==> src/rtl/dac_spi_responder.sv <==
// dac_spi_responder
//   SPI responder end of the 24-bit DAC command link. Frames arrive on
//   sclk/din while latch is low and commit on the latch rising edge. The
//   address byte selects nop (00), write DAC code (01) or request readback
//   (02). A readback request makes the following frame shift the word
//   {8'h02, dac_value} out on sdo, MSB first. All SPI inputs are
//   oversampled in the clk domain, so clk must run at least 4x sclk.
//
// Ports:
//   clk, rst     system clock, synchronous active-high reset
//   sclk         SPI clock; din sampled on its falling edge, sdo moves on its rising edge
//   latch        frame strobe, low while a frame is active, rising edge commits
//   din          serial data in, MSB first
//   clear        level-sensitive clear, forces dac_value to CLEAR_CODE
//   sdo          serial readback data, MSB first
//   dac_value    DAC code register
//   dac_update   one-clk pulse when dac_value changes by write or clear
//   frame_valid  one-clk pulse on a committed, well-formed frame
//   frame_error  one-clk pulse on a malformed frame or unknown address
//   last_addr    address byte of the last well-formed frame
module dac_spi_responder #(
  parameter int          FRAME_BITS  = 24,
  parameter logic [15:0] CLEAR_CODE  = 16'h8000,
  parameter int          SYNC_STAGES = 2
) (
  input  logic        clk,
  input  logic        rst,
  input  logic        sclk,
  input  logic        latch,
  input  logic        din,
  input  logic        clear,
  output logic        sdo,
  output logic [15:0] dac_value,
  output logic        dac_update,
  output logic        frame_valid,
  output logic        frame_error,
  output logic [7:0]  last_addr
);

  localparam logic [4:0] FRAME_CNT = 5'(FRAME_BITS);
  localparam logic [4:0] CNT_MAX   = 5'd31;

  typedef enum logic [1:0] {IDLE, SHIFT, COMMIT} state_t;

  state_t                  state;
  logic [SYNC_STAGES-1:0]  sclk_sync, latch_sync, din_sync, clear_sync;
  logic                    sclk_q, latch_q, clear_q;
  logic                    sclk_s, latch_s, din_s, clear_s;
  logic                    sclk_fall, sclk_rise, latch_fall, latch_rise, clear_rise;
  logic [FRAME_BITS-1:0]   sr;
  logic [4:0]              bit_cnt;
  logic                    read_pending;
  logic [22:0]             rb_sr;
  logic [4:0]              rb_left;
  logic [23:0]             rb_word;
  logic [7:0]              frame_addr;

  // Multi-flop synchronizers; latch idles high so it resets to 1.
  always_ff @(posedge clk) begin
    if (rst) begin
      sclk_sync  <= '0;
      latch_sync <= '1;
      din_sync   <= '0;
      clear_sync <= '0;
      sclk_q     <= 1'b0;
      latch_q    <= 1'b1;
      clear_q    <= 1'b0;
    end else begin
      sclk_sync  <= {sclk_sync[SYNC_STAGES-2:0], sclk};
      latch_sync <= {latch_sync[SYNC_STAGES-2:0], latch};
      din_sync   <= {din_sync[SYNC_STAGES-2:0], din};
      clear_sync <= {clear_sync[SYNC_STAGES-2:0], clear};
      sclk_q     <= sclk_s;
      latch_q    <= latch_s;
      clear_q    <= clear_s;
    end
  end

  assign sclk_s     = sclk_sync[SYNC_STAGES-1];
  assign latch_s    = latch_sync[SYNC_STAGES-1];
  assign din_s      = din_sync[SYNC_STAGES-1];
  assign clear_s    = clear_sync[SYNC_STAGES-1];
  assign sclk_fall  = sclk_q & ~sclk_s;
  assign sclk_rise  = ~sclk_q & sclk_s;
  assign latch_fall = latch_q & ~latch_s;
  assign latch_rise = ~latch_q & latch_s;
  assign clear_rise = ~clear_q & clear_s;
  assign rb_word    = {8'h02, dac_value};
  assign frame_addr = sr[FRAME_BITS-1 -: 8];

  always_ff @(posedge clk) begin
    if (rst) begin
      state        <= IDLE;
      sr           <= '0;
      bit_cnt      <= '0;
      read_pending <= 1'b0;
      rb_sr        <= '0;
      rb_left      <= '0;
      sdo          <= 1'b0;
      dac_value    <= CLEAR_CODE;
      dac_update   <= 1'b0;
      frame_valid  <= 1'b0;
      frame_error  <= 1'b0;
      last_addr    <= '0;
    end else begin
      dac_update  <= 1'b0;
      frame_valid <= 1'b0;
      frame_error <= 1'b0;

      case (state)
        IDLE: begin
          // Keep reloading while idle so the readback reflects the latest code.
          if (read_pending) begin
            rb_sr   <= rb_word[22:0];
            rb_left <= 5'd24;
            sdo     <= rb_word[23];
          end else begin
            rb_left <= '0;
            sdo     <= 1'b0;
          end
          if (latch_fall) begin
            state   <= SHIFT;
            bit_cnt <= '0;
            sr      <= '0;
          end
        end

        SHIFT: begin
          // A falling sclk seen together with the latch rise is not part of the frame.
          if (sclk_fall && !latch_rise) begin
            sr <= {sr[FRAME_BITS-2:0], din_s};
            if (bit_cnt != CNT_MAX)
              bit_cnt <= bit_cnt + 5'd1;
          end
          // rb_left counts the bit currently on sdo plus those still queued.
          if (sclk_rise) begin
            if (rb_left > 5'd1) begin
              sdo     <= rb_sr[22];
              rb_sr   <= {rb_sr[21:0], 1'b0};
              rb_left <= rb_left - 5'd1;
            end else begin
              rb_left <= '0;
              sdo     <= 1'b0;
            end
          end
          if (latch_rise)
            state <= COMMIT;
        end

        COMMIT: begin
          state        <= IDLE;
          read_pending <= 1'b0;
          rb_left      <= '0;
          sdo          <= 1'b0;
          if (bit_cnt != FRAME_CNT) begin
            frame_error <= 1'b1;
          end else begin
            frame_valid <= 1'b1;
            last_addr   <= frame_addr;
            case (frame_addr)
              8'h00: ;
              8'h01: begin
                // A write colliding with an asserted clear is dropped.
                if (!clear_s) begin
                  dac_value  <= sr[15:0];
                  dac_update <= 1'b1;
                end
              end
              8'h02: read_pending <= 1'b1;
              default: frame_error <= 1'b1;
            endcase
          end
        end

        default: state <= IDLE;
      endcase

      // Clear overrides everything else on dac_value, every cycle it is high.
      if (clear_s)
        dac_value <= CLEAR_CODE;
      if (clear_rise)
        dac_update <= 1'b1;
    end
  end

endmodule

==> config.mk <==
export PLATFORM = ihp-sg13g2
export DESIGN_NAME = dac_spi_responder
export DESIGN_NICKNAME = d
export VERILOG_FILES = /design/src/rtl/dac_spi_responder.sv
export SDC_FILE = /design/constraint.sdc
export NUM_CORES = 1
export LEC_CHECK = 0
export BUFFER_PORTS_ARGS = -buffer_cell sg13g2_buf_1
export CORE_ASPECT_RATIO = 1.25
export CORE_MARGIN = 22
export CORE_UTILIZATION = 35
export CTS_BUF_LIST = sg13g2_buf_4 sg13g2_buf_8 sg13g2_buf_16
export DETAILED_ROUTE_END_ITERATION = 10
export PLACE_DENSITY = 0.48
export SYNTH_ARGS = -nofsm -noshare
export SYNTH_HDL_FRONTEND = slang
export SYNTH_SLANG_ARGS = --single-unit
==> constraint.sdc <==
create_clock -name clk -period 3 [get_ports clk]
set_clock_uncertainty 0.15 [all_clocks]
set_input_delay 0.45 -clock clk [delete_from_list [all_inputs] [get_ports clk]]
set_output_delay 0.45 -clock clk [all_outputs]
set_load 0.1 [all_outputs]
==> ihp-sg13g2_excerpts/config.mk <==
# From ihp-sg13g2/config.mk (excerpt)
# A value set with ?= is a default, which the design's own settings replace.
export DONT_USE_CELLS += \
sg13g2_lgcp_1 \
sg13g2_sighold \
sg13g2_slgcp_1 \
sg13g2_dfrbp_2
export MIN_ROUTING_LAYER    ?= Metal2
export MAX_ROUTING_LAYER    ?= Metal5
==> ihp-sg13g2_excerpts/tech.lef <==
# From ihp-sg13g2/lef/sg13g2_tech.lef (excerpt)
LAYER Metal2
  TYPE ROUTING ;
  DIRECTION VERTICAL ;
  PITCH 0.48 ;
  WIDTH 0.20 ;
END Metal2
LAYER Metal3
  TYPE ROUTING ;
  DIRECTION HORIZONTAL ;
  PITCH 0.42 ;
  WIDTH 0.20 ;
END Metal3
LAYER Metal4
  TYPE ROUTING ;
  DIRECTION VERTICAL ;
  PITCH 0.48 ;
  WIDTH 0.20 ;
END Metal4
LAYER Metal5
  TYPE ROUTING ;
  DIRECTION HORIZONTAL ;
  PITCH 0.42 ;
  WIDTH 0.20 ;
END Metal5
# From ihp-sg13g2/lef/sg13g2_stdcell.lef (excerpt)
SITE CoreSite
  CLASS CORE ;
  SIZE 0.48 BY 3.78 ;
END CoreSite
==> ihp-sg13g2_excerpts/setRC.tcl <==
# From ihp-sg13g2/setRC.tcl (excerpt)
# Resistance in kohm and capacitance in pF, per um of wire. Final timing uses extracted values instead.
set_layer_rc -layer Metal2 -resistance 2.53519E-03 -capacitance 1.69121E-04
set_layer_rc -layer Metal3 -resistance 1.54329E-03 -capacitance 1.82832E-04
set_layer_rc -layer Metal4 -resistance 6.31424E-04 -capacitance 1.66454E-04
set_layer_rc -layer Metal5 -resistance 6.84051E-04 -capacitance 8.57431E-05
set_wire_rc -signal -resistance 2.07259E-03 -capacitance 1.73072E-04
set_wire_rc -clock -resistance 2.48603E-03 -capacitance 1.44812E-04
==> ihp-sg13g2_excerpts/cells.lib <==
/* Parts of the Liberty data used for synthesis and timing (excerpt, values as in the source). It
   holds, for a selection of cell families, the type with the most total area after synthesis of the
   first run. Some cells of the worst setup path after synthesis of the first run are included.
   Delay tables are given for some arcs of that path, cut to the rows and columns near its slews and
   loads. Of an arc's conditions, only those that set its delay on the path are kept. The other
   tables are samples, cut to their first index points. Everything else is left out. */
/* ihp-sg13g2/lib/sg13g2_stdcell_typ_1p20V_25C.lib */
library (sg13g2_stdcell_typ_1p20V_25C) {
  delay_model : table_lookup;
  capacitive_load_unit (1,pf);
  leakage_power_unit : "1pW";
  time_unit : "1ns";
  voltage_unit : "1V";
  nom_temperature : 25;
  nom_voltage : 1.2;
  operating_conditions (sg13g2_stdcell_typ_1p20V_25C) {
    process : 1;
    temperature : 25;
    voltage : 1.2;
  }
  power_lut_template (POWER_7x7ds1) {
    variable_1 : input_transition_time;
    variable_2 : total_output_net_capacitance;
  }
  lu_table_template (TIMING_DELAY_7x7ds1) {
    variable_1 : input_net_transition;
    variable_2 : total_output_net_capacitance;
  }
  power_lut_template (passive_POWER_7x1ds1) {
    variable_1 : input_transition_time;
  }
  cell (sg13g2_buf_2) {
    area : 9.072;
    pin (X) {
      direction : "output";
      function : "A";
      timing () {
        related_pin : "A";
        timing_sense : positive_unate;
        timing_type : combinational;
        cell_rise (TIMING_DELAY_7x7ds1) {
          index_1 ("0.174, 0.3294");
          index_2 ("0.001, 0.0468, 0.078");
          values ( \
            "0.117733, 0.190429, 0.234213", \
            "0.152792, 0.229717, 0.272788" \
          );
        }
      }
    }
    pin (A) {
      direction : "input";
      capacitance : 0.00261926;
      rise_capacitance : 0.002663;
      fall_capacitance : 0.00257552;
    }
  }
  cell (sg13g2_dfrbpq_1) {
    area : 48.9888;
    cell_leakage_power : 510.516;
    pin (Q) {
      direction : "output";
      function : "IQ";
      timing () {
        related_pin : "CLK";
        timing_sense : non_unate;
        timing_type : rising_edge;
        cell_fall (TIMING_DELAY_7x7ds1) {
          index_1 ("0.0186, 0.0966");
          index_2 ("0.001, 0.0234, 0.039");
          values ( \
            "0.154285, 0.209118, 0.243731", \
            "0.191894, 0.246853, 0.281603" \
          );
        }
      }
    }
    pin (CLK) {
      direction : "input";
      capacitance : 0.00276968;
      rise_capacitance : 0.00296935;
      fall_capacitance : 0.00253673;
      internal_power () {
        rise_power (passive_POWER_7x1ds1) {
          index_1 ("0.0186, 0.0966, 0.174");
          values ( \
            "0.0110468, 0.0106605, 0.0106869" \
          );
        }
      }
    }
    pin (D) {
      direction : "input";
      capacitance : 0.00141962;
      rise_capacitance : 0.00140953;
      fall_capacitance : 0.00142972;
    }
    pin (RESET_B) {
      direction : "input";
      capacitance : 0.00508666;
      rise_capacitance : 0.00509659;
      fall_capacitance : 0.00507838;
    }
    ff (IQ,IQN) {
      clear : "RESET_B'";
      clocked_on : "CLK";
      next_state : "D";
    }
  }
  cell (sg13g2_mux2_1) {
    area : 18.144;
    cell_leakage_power : 246.339;
    pin (X) {
      direction : "output";
      function : "(!S*A0)+(S*A1)";
      internal_power () {
        related_pin : "S";
        rise_power (POWER_7x7ds1) {
          index_1 ("0.0186, 0.0966");
          index_2 ("0.001, 0.0234");
          values ( \
            "0.00907677, 0.00945737", \
            "0.00898543, 0.00934673" \
          );
        }
      }
    }
    pin (A0) {
      direction : "input";
      capacitance : 0.00278055;
      rise_capacitance : 0.00282301;
      fall_capacitance : 0.00273808;
    }
    pin (A1) {
      direction : "input";
      capacitance : 0.00288461;
      rise_capacitance : 0.0029269;
      fall_capacitance : 0.00284232;
    }
    pin (S) {
      direction : "input";
      capacitance : 0.00505031;
      rise_capacitance : 0.00509659;
      fall_capacitance : 0.00500403;
    }
  }
  cell (sg13g2_nand3_1) {
    area : 9.072;
    cell_leakage_power : 87.1848;
    pin (Y) {
      direction : "output";
      function : "!(A*B*C)";
    }
    pin (A) {
      direction : "input";
      capacitance : 0.00287977;
      rise_capacitance : 0.00291574;
      fall_capacitance : 0.0028438;
    }
    pin (B) {
      direction : "input";
      capacitance : 0.00300949;
      rise_capacitance : 0.00311491;
      fall_capacitance : 0.00290407;
    }
    pin (C) {
      direction : "input";
      capacitance : 0.00297917;
      rise_capacitance : 0.00310025;
      fall_capacitance : 0.00285809;
    }
  }
  cell (sg13g2_nand4_1) {
    area : 10.8864;
    pin (Y) {
      direction : "output";
      function : "!(A*B*C*D)";
      timing () {
        related_pin : "D";
        timing_sense : negative_unate;
        timing_type : combinational;
        cell_fall (TIMING_DELAY_7x7ds1) {
          index_1 ("0.0186, 0.0966, 0.174");
          index_2 ("0.001, 0.0234");
          values ( \
            "0.0829563, 0.26089", \
            "0.108794, 0.289985", \
            "0.1265, 0.313436" \
          );
        }
      }
    }
    pin (A) {
      direction : "input";
      capacitance : 0.00287103;
      rise_capacitance : 0.00290247;
      fall_capacitance : 0.00283958;
    }
    pin (B) {
      direction : "input";
      capacitance : 0.00301034;
      rise_capacitance : 0.00310698;
      fall_capacitance : 0.00291369;
    }
    pin (C) {
      direction : "input";
      capacitance : 0.00302907;
      rise_capacitance : 0.00313842;
      fall_capacitance : 0.00291972;
    }
    pin (D) {
      direction : "input";
      capacitance : 0.00299934;
      rise_capacitance : 0.00312127;
      fall_capacitance : 0.00287742;
    }
  }
  cell (sg13g2_nor2_1) {
    area : 7.2576;
    cell_leakage_power : 82.9235;
    pin (Y) {
      direction : "output";
      function : "!(A+B)";
    }
    pin (A) {
      direction : "input";
      capacitance : 0.00304068;
      rise_capacitance : 0.00301218;
      fall_capacitance : 0.00306918;
    }
    pin (B) {
      direction : "input";
      capacitance : 0.00291906;
      rise_capacitance : 0.00299277;
      fall_capacitance : 0.00284534;
    }
  }
  cell (sg13g2_nor4_1) {
    area : 10.8864;
    pin (Y) {
      direction : "output";
      function : "!(A+B+C+D)";
      timing () {
        related_pin : "B";
        timing_sense : negative_unate;
        timing_type : combinational;
        cell_rise (TIMING_DELAY_7x7ds1) {
          index_1 ("0.0186, 0.0966, 0.174");
          index_2 ("0.001, 0.0234");
          values ( \
            "0.110973, 0.377816", \
            "0.136035, 0.404107", \
            "0.152795, 0.425111" \
          );
        }
      }
    }
    pin (A) {
      direction : "input";
      capacitance : 0.00298675;
      rise_capacitance : 0.0029524;
      fall_capacitance : 0.00302109;
    }
    pin (B) {
      direction : "input";
      capacitance : 0.003003;
      rise_capacitance : 0.00299387;
      fall_capacitance : 0.00301212;
    }
    pin (C) {
      direction : "input";
      capacitance : 0.00297233;
      rise_capacitance : 0.00298617;
      fall_capacitance : 0.00295848;
    }
    pin (D) {
      direction : "input";
      capacitance : 0.00283259;
      rise_capacitance : 0.00292446;
      fall_capacitance : 0.00274073;
    }
  }
  cell (sg13g2_o21ai_1) {
    area : 9.072;
    cell_leakage_power : 126.64;
    pin (Y) {
      direction : "output";
      function : "!((A1+A2)*B1)";
      timing () {
        related_pin : "B1";
        timing_sense : negative_unate;
        timing_type : combinational;
        when : "(!A1 * A2)";
        cell_rise (TIMING_DELAY_7x7ds1) {
          index_1 ("0.0186, 0.0966, 0.174");
          index_2 ("0.001, 0.0234, 0.039");
          values ( \
            "0.0262113, 0.103863, 0.156151", \
            "0.049992, 0.147256, 0.200681", \
            "0.0625123, 0.18345, 0.241251" \
          );
        }
      }
    }
    pin (A1) {
      direction : "input";
      capacitance : 0.00337155;
      rise_capacitance : 0.00346418;
      fall_capacitance : 0.00327892;
    }
    pin (A2) {
      direction : "input";
      capacitance : 0.0033406;
      rise_capacitance : 0.00352754;
      fall_capacitance : 0.00315366;
    }
    pin (B1) {
      direction : "input";
      capacitance : 0.00320963;
      rise_capacitance : 0.00329962;
      fall_capacitance : 0.00311964;
    }
  }
}
Yosys cells after proc, flatten, opt, wreduce, memory -nomap -nowiden
Index checks and enable logic that the tools add are counted.
- word-level logic and storage cells: 97
- output and inout port bits: 28
- flip-flop bits (word level): 99
- mux-type cells: 31
- $add $sub $neg: 2
- reductions and logical operators: 19
- bitwise logic cells: 12
- equal/unequal tests: 13
- $lt $le $gt $ge: 1
- operators by type and width (kind ; number):
    two-way mux 23 bit ; 3
    two-way mux 24 bit ; 2
    one-hot mux 24 bit (2 select lines) ; 1
    one-hot mux 23 bit (2 select lines) ; 1
    two-way mux 5 bit ; 6
    one-hot mux 5 bit (3 select lines) ; 1
    != test 2 bit (second input constant) ; 7
    two-way mux 1 bit ; 12
    != test 5 bit (second input constant) ; 2
    one-hot mux 5 bit (2 select lines) ; 1
    == test 8 x 1 -> 1 bit (second input constant) ; 1
    == test 8 x 2 -> 1 bit (second input constant) ; 1
    logical NOT 8 bit ; 1
    AND reduction 2 bit ; 4
    AND reduction 4 bit ; 2
    inverter 1 bit ; 7
    AND reduction 3 bit ; 2
    OR reduction 2 bit ; 3
    adder 5 x 1 -> 5 bit (second input constant) ; 1
    AND 1 bit ; 5
    greater-than comparator 5 x 1 -> 1 bit (second input constant) ; 1
    subtractor 5 x 1 -> 5 bit (second input constant) ; 1
    two-way mux 2 bit ; 2
    one-hot mux 2 bit (2 select lines) ; 1
    other kinds (9) ; 10

Depth between registers and ports, before layout
Gate-level depths: netlist of the first run.
- word-level depth: 6
- mapped depth: 9
- depth with buffers taken out: 5

Worst setup path before layout of the first run
Ideal clock, no wire load.
- path type: register to register
- from: register sr[18]
- to: register dac_value[12]
- clock period less this slack: 1297 ps
- setup slack: 1703 ps
- arrival time: 1018 ps
- cell stages (with the launch flop): 7
- path buffers: 1
- library setup time: 129 ps
- data required time: 2721 ps
- cell sequence: dfrbpq_1 nor4_1 nand4_1 nor4_2 buf_2 nand3_1 o21ai_1
- longest elaborated chain between the ends: 2
- RTL lines (item ; line ; source):
    start: declaration ; 50 ; logic [FRAME_BITS-1:0] sr;
    start signal: assignment ; 131 ; sr <= {sr[FRAME_BITS-2:0], din_s};
    == test 8 x 1 -> 1 bit ; 160 ; case (frame_addr)
    AND reduction 3 bit (no line) ; n/a ;
    end signal: assignment ; 165 ; dac_value <= sr[15:0];
    end: declaration ; 33 ; output logic [15:0] dac_value,
Every way passes these cells.
A chain may end at the register's enable or synchronous reset.

Worst setup path in the final report of the first run
- from: register sr[18]
- to: register dac_value[10]
The elaborated chain is that of the path after synthesis.

Cells and area after synthesis of the first run, for the excerpt's cell types
- cells by type (cell type ; number ; area (µm²)):
    dfrbpq_1 ; 99 ; 4849.9
    mux2_1 ; 22 ; 399.2
    nor2_1 ; 54 ; 391.9
    nand3_1 ; 34 ; 308.4
    o21ai_1 ; 29 ; 263.1
    nand4_1 ; 10 ; 108.9
    buf_2 ; 9 ; 81.6
    nor4_1 ; 5 ; 54.4
    other types (19) ; 189 ; 1681.6
    all cells ; 451 ; 8139.0

Cell delays on the worst setup path before layout of the first run
Ideal clock, no wire load.
- path type: register to register
- launch clock arrival: 0.0000 ns
- arcs (cell type ; pins ; edge in and out ; input slew (ns) ; fanout ; output load (pF) ; cell delay (ns) ; arrival at the output (ns)):
    dfrbpq_1 ; CLK -> Q ; rise -> fall ; 0.0000 ; 4 ; 0.0114 ; 0.1708 ; 0.1708
    nor4_1 ; B -> Y ; fall -> rise ; 0.0444 ; 1 ; 0.0031 ; 0.1446 ; 0.3154
    nand4_1 ; D -> Y ; rise -> fall ; 0.1173 ; 3 ; 0.0109 ; 0.1943 ; 0.5097
    nor4_2 ; D -> Y ; fall -> rise ; 0.1613 ; 6 ; 0.0165 ; 0.1983 ; 0.7080
    buf_2 ; A -> X ; rise -> rise ; 0.2098 ; 10 ; 0.0329 ; 0.1771 ; 0.8851
    nand3_1 ; C -> Y ; rise -> fall ; 0.0812 ; 1 ; 0.0031 ; 0.0910 ; 0.9761
    o21ai_1 ; B1 -> Y ; fall -> rise ; 0.0644 ; 1 ; 0.0014 ; 0.0418 ; 1.0179
- arrival time: 1.0179 ns
- data required time: 2.7206 ns
- setup slack: 1.7027 ns

==> impl_metrics.tcl, run 1 <==
set metrics [dict create \
    cts.htree.levels 4 \
    min_period_ps 1911 \
    synthesis.area_um2 8139 \
    hp-class "flip-flop to flip-flop" \
    cts_setup_buffers 0 \
    cpMostUsedCell "buf_1" \
    synth.avg_cell_area_um2 18.05 \
    worst_slack_ps 1089 \
    critical-path-max-stage-delay_ps 420 \
    track_usage_pct 5.281 \
    p_sw_w 0.0004671 \
    synth_top_area_share_pct 59.59 \
    multi_input_area_um2 2967 \
    dieArea_um2 38690 \
    remaining_drc_errors 0 \
    pwr-share-clk_pct 39.3 \
    fin_setup_tns_ps 0 \
    port_buffers 33 \
    grt_antenna_before_repair 0 \
    grt_max_degree 17 \
    crit_start "sr[18]" \
    rsz0062_at_grt "no" \
    first_iter_violations 122 \
    metal4_length_um 45 \
    fillCellCount 1401 \
    wl_metal3_mm 6.405 \
    crit_buf_inv 2 \
    post_drt_wl_per_cell_um 22.58 \
    avgViaCountPerCell 5.382 \
    synth_flop_cell "dfrbpq_1" \
    finalSetupViolCount 0 \
    regArea_um2 4850 \
    cts_buffers 17 \
    wl_metal2_mm 7.661 \
    grt_pass1_wl_mm 23.12 \
    synth_comb_area_leader "simple AND/OR/NAND/NOR gates" \
    diodes 0 \
    hold_slack_ps 110.3 \
    cts_resized 0 \
    overflow 0 \
    die_h_um 214.5 \
    synth_cell_types 27 \
    r2r_end "dac_value[10]" \
    path_delay_family "simple AND/OR/NAND/NOR gates" \
    maxCapViolations 0 \
    place.gp.congestion 0.4933 \
    r2r-start "sr[18]" \
    worst_pin_slew_ps 468.8 \
    critPathSlowestCell "nor4_2" \
    cp.required_ps 3020 \
    relSlewSlack_pct 81.30 \
    synth_top_cell_by_area "dfrbpq_1" \
    dp_cells 595 \
    nNetsFinal 620 \
    yosys_register_bits 99 \
    dp_hpwl_mm 10.69 \
    max_freq_mhz 523.3 \
    swShare_pct 15.07 \
    synth.most_common_cell "dfrbpq_1" \
    critical_path_depth 7 \
    internal_power_w 0.002631 \
    criticalPathCategory "flip-flop to flip-flop" \
    clk_latency_ps 300 \
    grt_pass1_vias 3571 \
    coreArea_um2 22590 \
    drtAntennaViolNets 0 \
    pwr-share-comb_pct 2.7 \
    rows 44 \
    fin_crit_sh_pct 63.69 \
    dr.pass1.iters 4 \
    holdBufCountCts 0 \
    p_leak_nw 825.6 \
    end_kind "flip-flop" \
    taps 0 \
    routed_wl_mm 14.11 \
    maxSlewViolCount 0 \
    seq_area_frac_synth_pct 59.59 \
    path_max_fanout 8 \
    synth-xor-area-share_pct 0.5350 \
    synthMuxAreaShare_pct 4.904 \
    syn_inst 451 \
    synth_area_leaders "dfrbpq_1 60%, mux2_1 4.9%, nor2_1 4.8%" \
    p_per_area_nw_per_um2 310.3 \
    critPathCapture "dac_value[10]" \
    io_pins 34 \
    initial_utilization_pct 36.03 \
    pre_cts_slack_ps 1036 \
    die_width_um 180.4 \
    cp_cell_sequence "nor4_1, nand4_1, nor4_2, buf_1, buf_1, nand3_1, o21ai_1" \
    finalHoldViolCount 0 \
    area_growth_pct 22.72 \
    seq_power_share_pct 58.0 \
    yosysWarnings 1 \
    critPathLaunchType "flip-flop" \
    synthSimpleGateAreaFrac_pct 21.89 \
    synth_compound_area_share_pct 9.113 \
    irDropWorstVdd_mv 3.095 \
    clock-sinks 99 \
    worstRegToRegCells 7 \
    cts.clk_slew.worst_paths_ps 30 \
    ctsRootBufferMaster "buf_8" \
    run_status "complete, but fails checks" \
    cp_data_arrival_time_ps 1940 \
    vias 3364 \
    finalNonFillerCells 625 \
    reg2reg_setup_slack_ps 1090 \
    cts_tree "built" \
    cts_buffer_depth 2 \
    drive_gt1_share_pct 3.200 \
    final_core_util_pct 44.21 \
    drv_fanout 1 \
    violations "max-fanout violations" \
    synthTopCellsByCount "99 x dfrbpq_1, 54 x nor2_1, 34 x nand3_1" \
]
-- registers in the layout (all words and copies together) (netlist names) --
signal and cells:
state 2, frame_error 1, clear_sync 2, frame_valid 1, dac_value 16, dac_update 1, read_pending 1, sclk_sync 2
sclk_q 1, latch_q 1, clear_q 1, din_sync 2, bit_cnt 5, rb_sr 23, latch_sync 2, rb_left 5
last_addr 8, sr 24, sdo 1
-- cell usage in the layout, fill, tap and decap left out --
cell      synthesis  final
a21o_1            3      3
tiehi             1     99
nor4_1            5      5
buf_16            0     16
nor3_1           19     19
nand2b_1         22     22
a221oi_1          5      5
a21oi_2           1      1
mux2_1           22     22
buf_8             0      1
xnor2_1           3      3
a22oi_1          10     10
nor4_2            1      1
nor2b_2           1      1
nand4_1          10     10
nand3_1          34     34
nor2_1           54     54
nand3b_1          1      1
or2_1             3      3
and2_1           13     13
dfrbpq_1         99     99
a21oi_1          27     27
nand2_1          28     28
and4_1            1      1
buf_1            24     79
o21ai_1          29     29
nor2b_1          15     15
inv_1            11     24
-- per-layer routing --
layer / GRT usage, % / vias up / share of wire (%)
Metal4: 0 / 0 / 0.32
Metal2: 13.14 / 1472 / 54
Metal3: 8.566 / 24 / 45
Metal1: - / 1868 / -
Metal5: 0 / - / 0
-- cells by family after synthesis --
family                 after synthesis
AND/OR/NAND/NOR                    207
flip-flops                          99
AO/OA/AOI/OAI                       75
buffers and inverters               44
multiplexers                        22
XOR/XNOR                             3
other                                1
-- stage by stage --
stage | total power, W | instance area (um2)
after floorplan | 0.001876 | 8851
after global routing | 0.003199 | 9988
final | 0.003099 | 9988
after global placement | 0.001896 | 9168
after CTS | 0.003131 | 9988
after detailed placement | 0.001897 | 9168
-- power by group through the flow --
stage	clock network (W)	registers (W)	logic, W
after floorplan	0	0.00181	0.0000621
after global placement	0	0.00181	0.0000825
after detailed placement	0	0.00181	0.0000829
after CTS	0.00125	0.00180	0.0000833
after global routing	0.00131	0.00180	0.0000960
final	0.00122	0.00180	0.0000840
-- cell type report --
| type | count | area share, % |
|---|---|---|
| clock inverter | 13 | 0.7084 |
| sequential | 99 | 48.56 |
| inverter | 11 | 0.5995 |
| multi-input combinational | 307 | 29.70 |
| clock buffer | 17 | 7.502 |
| tie | 99 | 7.193 |
| timing repair buffer | 79 | 5.740 |
-- worst min path at each step --
stage	cells after the start	to	from
5_1_grt	1	sclk_sync[1]	sclk_sync[0]
3_5_place_dp	1	sclk_sync[1]	sclk_sync[0]
2_1_floorplan	1	clear_sync[1]	clear_sync[0]
4_1_cts	1	sclk_sync[1]	sclk_sync[0]
6_report	1	sclk_sync[1]	sclk_sync[0]
3_3_place_gp	1	sclk_sync[1]	sclk_sync[0]
Note: power is estimated with default switching activity, not from simulation.
==> inputs of run 2 (changes only) <==
--- a/config.mk
+++ b/config.mk
@@ -11,7 +11,7 @@
 export CORE_UTILIZATION = 35
 export CTS_BUF_LIST = sg13g2_buf_4 sg13g2_buf_8 sg13g2_buf_16
 export DETAILED_ROUTE_END_ITERATION = 10
-export PLACE_DENSITY = 0.48
+export PLACE_DENSITY = 0.5
 export SYNTH_ARGS = -nofsm -noshare
 export SYNTH_HDL_FRONTEND = slang
 export SYNTH_SLANG_ARGS = --single-unit
==> constraint.sdc (replaced) <==
create_clock -name clk -period 1.6 [get_ports clk]
set_clock_uncertainty 0.15 [all_clocks]
set_input_delay 0.24 -clock clk [delete_from_list [all_inputs] [get_ports clk]]
set_output_delay 0.24 -clock clk [all_outputs]
set_load 0.1 [all_outputs]
==> impl_metrics.tcl, run 2 (synthesis gave the netlist of run 1 again) <==
set metrics [dict create \
    run_status "complete, but fails checks" \
    violations "max-fanout violations" \
    place.gp.congestion 0.4874 \
    remaining_drc_errors 0 \
    cts_buffers 17 \
    io_pins 34 \
    reg_top3 "sr (24), rb_sr (23), dac_value (16)" \
    port_buffers 33 \
    fin_setup_tns_ps 0 \
    fin_area_um2 10250 \
    area_growth_pct 25.90 \
    first_iter_violations 151 \
    reg2reg_setup_slack_ps 130 \
    maxCapViolations 0 \
    ctsRootBufferMaster "buf_8" \
    die_h_um 214.5 \
    track_usage_pct 4.903 \
    largest_reg_flops 24 \
    overflow 0 \
    taps 0 \
    p_per_area_nw_per_um2 566.9 \
    cp.required_ps 1620 \
    rsz0062_at_grt "no" \
    critPathLaunchType "flip-flop" \
    min-delay-start "rst" \
    critical-path-max-stage-delay_ps 210 \
    top_register "sr" \
    nNetsFinal 639 \
    end_kind "flip-flop" \
    dr.pass1.iters 4 \
    critPathSlowestCell "dfrbpq_1" \
    path_max_fanout 8 \
    post_drt_wl_per_cell_um 20.40 \
    die_width_um 180.4 \
    cp_cell_sequence "nor3_1, nand4_1, buf_2, nor4_2, buf_8, buf_1, buf_1, o21ai_1" \
    worst_pin_slew_ps 438.0 \
    p_leak_nw 815.3 \
    relSlewSlack_pct 82.53 \
    cpMostUsedCell "buf_1" \
    fin_crit_sh_pct 92.00 \
    diodes 0 \
    dp_hpwl_mm 10.15 \
    cts.clk_slew.worst_paths_ps 30 \
    irDropWorstVdd_mv 9.392 \
    avgViaCountPerCell 5.140 \
    rows 44 \
    drv_fanout 1 \
    grt_pass1_wl_mm 21.79 \
    grt_max_degree 17 \
    cp_data_arrival_time_ps 1500 \
    drive_gt1_share_pct 5.435 \
    grt_antenna_before_repair 0 \
    crit_start "bit_cnt[0]" \
    drtAntennaViolNets 0 \
    grt_pass1_vias 3486 \
    initial_utilization_pct 36.03 \
    hp-class "primary input to flip-flop" \
    maxSlewViolCount 0 \
    cts_buffer_depth 2 \
    coreArea_um2 22590 \
    cts_tree "built" \
    mostFrequentLayoutCells "99 x dfrbpq_1, 99 x tiehi, 80 x buf_1" \
    criticalPathCategory "flip-flop to flip-flop" \
    dp_cells 608 \
    finalPower_w 0.005809 \
    max_freq_mhz 679.3 \
    post_dp_cell_area_um2 9333 \
    finalSetupViolCount 0 \
    hold_slack_ps 52.09 \
    vias 3310 \
    min_period_ps 1472 \
    dieArea_um2 38690 \
    clock-sinks 99 \
    clk_latency_ps 300 \
    routed_wl_mm 13.14 \
    finalNonFillerCells 644 \
    r2r-start "bit_cnt[0]" \
    finalHoldViolCount 0 \
    cts.htree.levels 4 \
]
==> run 2: metal layers <==
metal	GRT usage [%]	up-vias	routed length [um]
Metal1	-	1907	-
Metal2	12.66	1388	7296
Metal3	7.604	15	5782
Metal4	0	0	59
Metal5	0	-	0
==> run 2: worst paths after layout <==
path / end / cells past startpoint
min reg2reg: clear_sync[1] / 1
max reg2reg: dac_value[14] / 8
min: bit_cnt[3] / 2
max: dac_value[14] / 8
==> run 2: where the power goes <==
group          internal (W)  switching (W)
clock network       0.00152       0.000750
registers           0.00336     0.00000787
logic             0.0000627       0.000106
==> run 2: layout make-up <==
class	count	area [um2]
Clock buffer	17	749.3
Clock inverter	13	70.76
Fill cell	1379	12350
Inverter	11	59.88
Multi-Input combinational cell	307	2977
Sequential cell	99	4850
Tie cell	99	718.5
Timing Repair Buffer	98	821.9
==> run 2: repair_timing <==
action / in CTS / in global routing
setup endpoints to repair: 0 / 12
resized for setup: 0 / 2
hold endpoints to repair: 4 / 0
hold buffers: 4 / 0
setup buffers: 0 / 2
==> run 2: metrics by stage <==
stage	util (%)	worst slack, ps
final	45.36	128.0
after global routing	45.36	12.02
after CTS	45.23	47.26
after detailed placement	41.31	56.34
after global placement	41.31	129.2
after floorplan	-	302.7
==> run 2: worst max-delay path, delay by kind of cell (launching register included) <==
| kind | cells | cell delay [ps] |
|---|---|---|
| AO/OA/AOI/OAI | 1 | 60 |
| flip-flops | 1 | 210 |
| buffers and inverters | 4 | 490 |
| AND/OR/NAND/NOR | 3 | 430 |
==> inputs of run 3 (changes only) <==
==> constraint.sdc (replaced) <==
create_clock -name clk -period 1.6 [get_ports clk]
set_clock_uncertainty 0.15 [all_clocks]
set_input_delay 0.08 -clock clk [delete_from_list [all_inputs] [get_ports clk]]
set_output_delay 0.08 -clock clk [all_outputs]
set_load 0.1 [all_outputs]
==> impl_metrics.tcl, run 3 (synthesis gave the netlist of run 1 again) <==
set metrics [dict create \
    run_status "complete, but fails checks" \
    violations "max-fanout violations" \
    largest_reg_flops 24 \
    hold_slack_ps 14.87 \
    p_leak_nw 811.5 \
    worst_slack_ps 136.6 \
    place.gp.congestion 0.4874 \
    io_pins 34 \
    nNetsFinal 638 \
    maxSlewViolCount 0 \
    cts_buffer_depth 2 \
    fin_setup_tns_ps 0 \
    track_usage_pct 4.877 \
    vias 3405 \
    grt_pass1_vias 3525 \
    fin_area_um2 10240 \
    clock-sinks 99 \
    relSlewSlack_pct 82.50 \
    pwr-share-clk_pct 39.1 \
    first_iter_violations 106 \
    critPathLaunchType "flip-flop" \
    cp_data_arrival_time_ps 1480 \
    irDropWorstVdd_mv 6.726 \
    taps 0 \
    die_width_um 180.4 \
    critical-path-max-stage-delay_ps 220 \
    maxCapViolations 0 \
    die_h_um 214.5 \
    end_kind "flip-flop" \
    mostFrequentLayoutCells "99 x dfrbpq_1, 99 x tiehi, 81 x buf_1" \
    pre_cts_slack_ps 58.15 \
    worst_pin_slew_ps 438.7 \
    drv_fanout 1 \
    cts_tree "built" \
    avgViaCountPerCell 5.295 \
    initial_utilization_pct 36.03 \
    cts.clk_slew.worst_paths_ps 30 \
    seq_power_share_pct 57.9 \
    dieArea_um2 38690 \
    area_growth_pct 25.75 \
    cp.required_ps 1610 \
    routed_wl_mm 13.47 \
    critPathSlowestCell "dfrbpq_1" \
    finalSetupViolCount 0 \
    path_max_fanout 8 \
    post_drt_wl_per_cell_um 20.95 \
    fin_crit_sh_pct 91.46 \
    grt_pass1_wl_mm 21.61 \
    grt_antenna_before_repair 0 \
    p_sw_w 0.0008721 \
    top_register "sr" \
    drtAntennaViolNets 0 \
    clk_latency_ps 300 \
    cts.htree.levels 4 \
    dp_hpwl_mm 10.32 \
    overflow 0 \
    swShare_pct 14.98 \
    criticalPathCategory "flip-flop to flip-flop" \
    dr.pass1.iters 4 \
    hp-class "primary input to flip-flop" \
    dp_cells 608 \
    finalHoldViolCount 0 \
    max_freq_mhz 683.3 \
    ctsRootBufferMaster "buf_8" \
    port_buffers 33 \
    pwr-share-comb_pct 3.0 \
    coreArea_um2 22590 \
    post_dp_cell_area_um2 9339 \
    rows 44 \
    finalNonFillerCells 643 \
    internal_power_w 0.004948 \
    p_per_area_nw_per_um2 568.7 \
    reg_top3 "sr (24), rb_sr (23), dac_value (16)" \
    drive_gt1_share_pct 4.977 \
    cp_cell_sequence "buf_1, nor2b_1, o21ai_1, a21oi_1, buf_8, buf_1, nand4_1, o21ai_1" \
    rsz0062_at_grt "no" \
    cts_buffers 17 \
    min_period_ps 1463 \
    diodes 0 \
    grt_max_degree 17 \
    remaining_drc_errors 0 \
]
-- run 3: cell types whose count changed in the layout (fill, tap and decap cells not counted) --
cell,change
buf_2,-2
buf_1,+1
buf_4,-1
buf_8,+1
nor4_1,+1
nor4_2,-1
-- run 3: worst max-delay path: cells and delay by family (launching register included) --
| family | cells | cell delay, ps |
|---|---|---|
| buf+inv | 3 | 390 |
| compound gates | 3 | 310 |
| simple gates | 2 | 260 |
| flops | 1 | 220 |
-- run 3: worst paths after layout --
path / startpoint / to / slack, ps / depth (start not counted)
setup / recovery: state[0] / sr[19] / 140 / 8
hold / removal: rst / sr[15] / 10 / 3
setup reg to reg: state[0] / sr[19] / 140 / 8
hold reg to reg: din_sync[0] / din_sync[1] / 110 / 1
-- run 3: stage by stage --
stage	power [W]	util [%]
detailed placement	0.003565	41.33
global route	0.005990	45.30
finish	0.005821	45.30
CTS	0.005875	45.25
floorplan	0.003517	-
global placement	0.003564	41.33
-- run 3: cell type report --
| type | count | area, um2 |
|---|---|---|
| multi-input combinational | 307 | 2967 |
| sequential | 99 | 4850 |
| clock inverter | 13 | 70.76 |
| tie | 99 | 718.5 |
| fill | 1402 | 12360 |
| inverter | 11 | 59.88 |
| clock buffer | 17 | 749.3 |
| timing repair buffer | 97 | 820.1 |
-- run 3: timing repair --
item / in CTS / in global routing
endpoints found under the hold margin: 4 / 0
endpoints found under the setup margin: 0 / 10
setup buffers: 0 / 1
resized for setup: 0 / 2
hold buffers: 4 / 0
-- run 3: layer usage --
metal	vias to the layer above	wire length [um]	track usage [%]
Metal1	1904	-	-
Metal5	-	0	0
Metal2	1484	7549	12.46
Metal3	17	5869	7.666
Metal4	0	54	0
-- run 3: power by group through the flow --
stage / Sequential (W) / Clock (W) / Combinational (W)
global route: 0.00337 / 0.00243 / 0.000193
detailed placement: 0.00340 / 0 / 0.000164
global placement: 0.00340 / 0 / 0.000163
floorplan: 0.00340 / 0 / 0.000116
CTS: 0.00337 / 0.00234 / 0.000170
finish: 0.00337 / 0.00228 / 0.000172
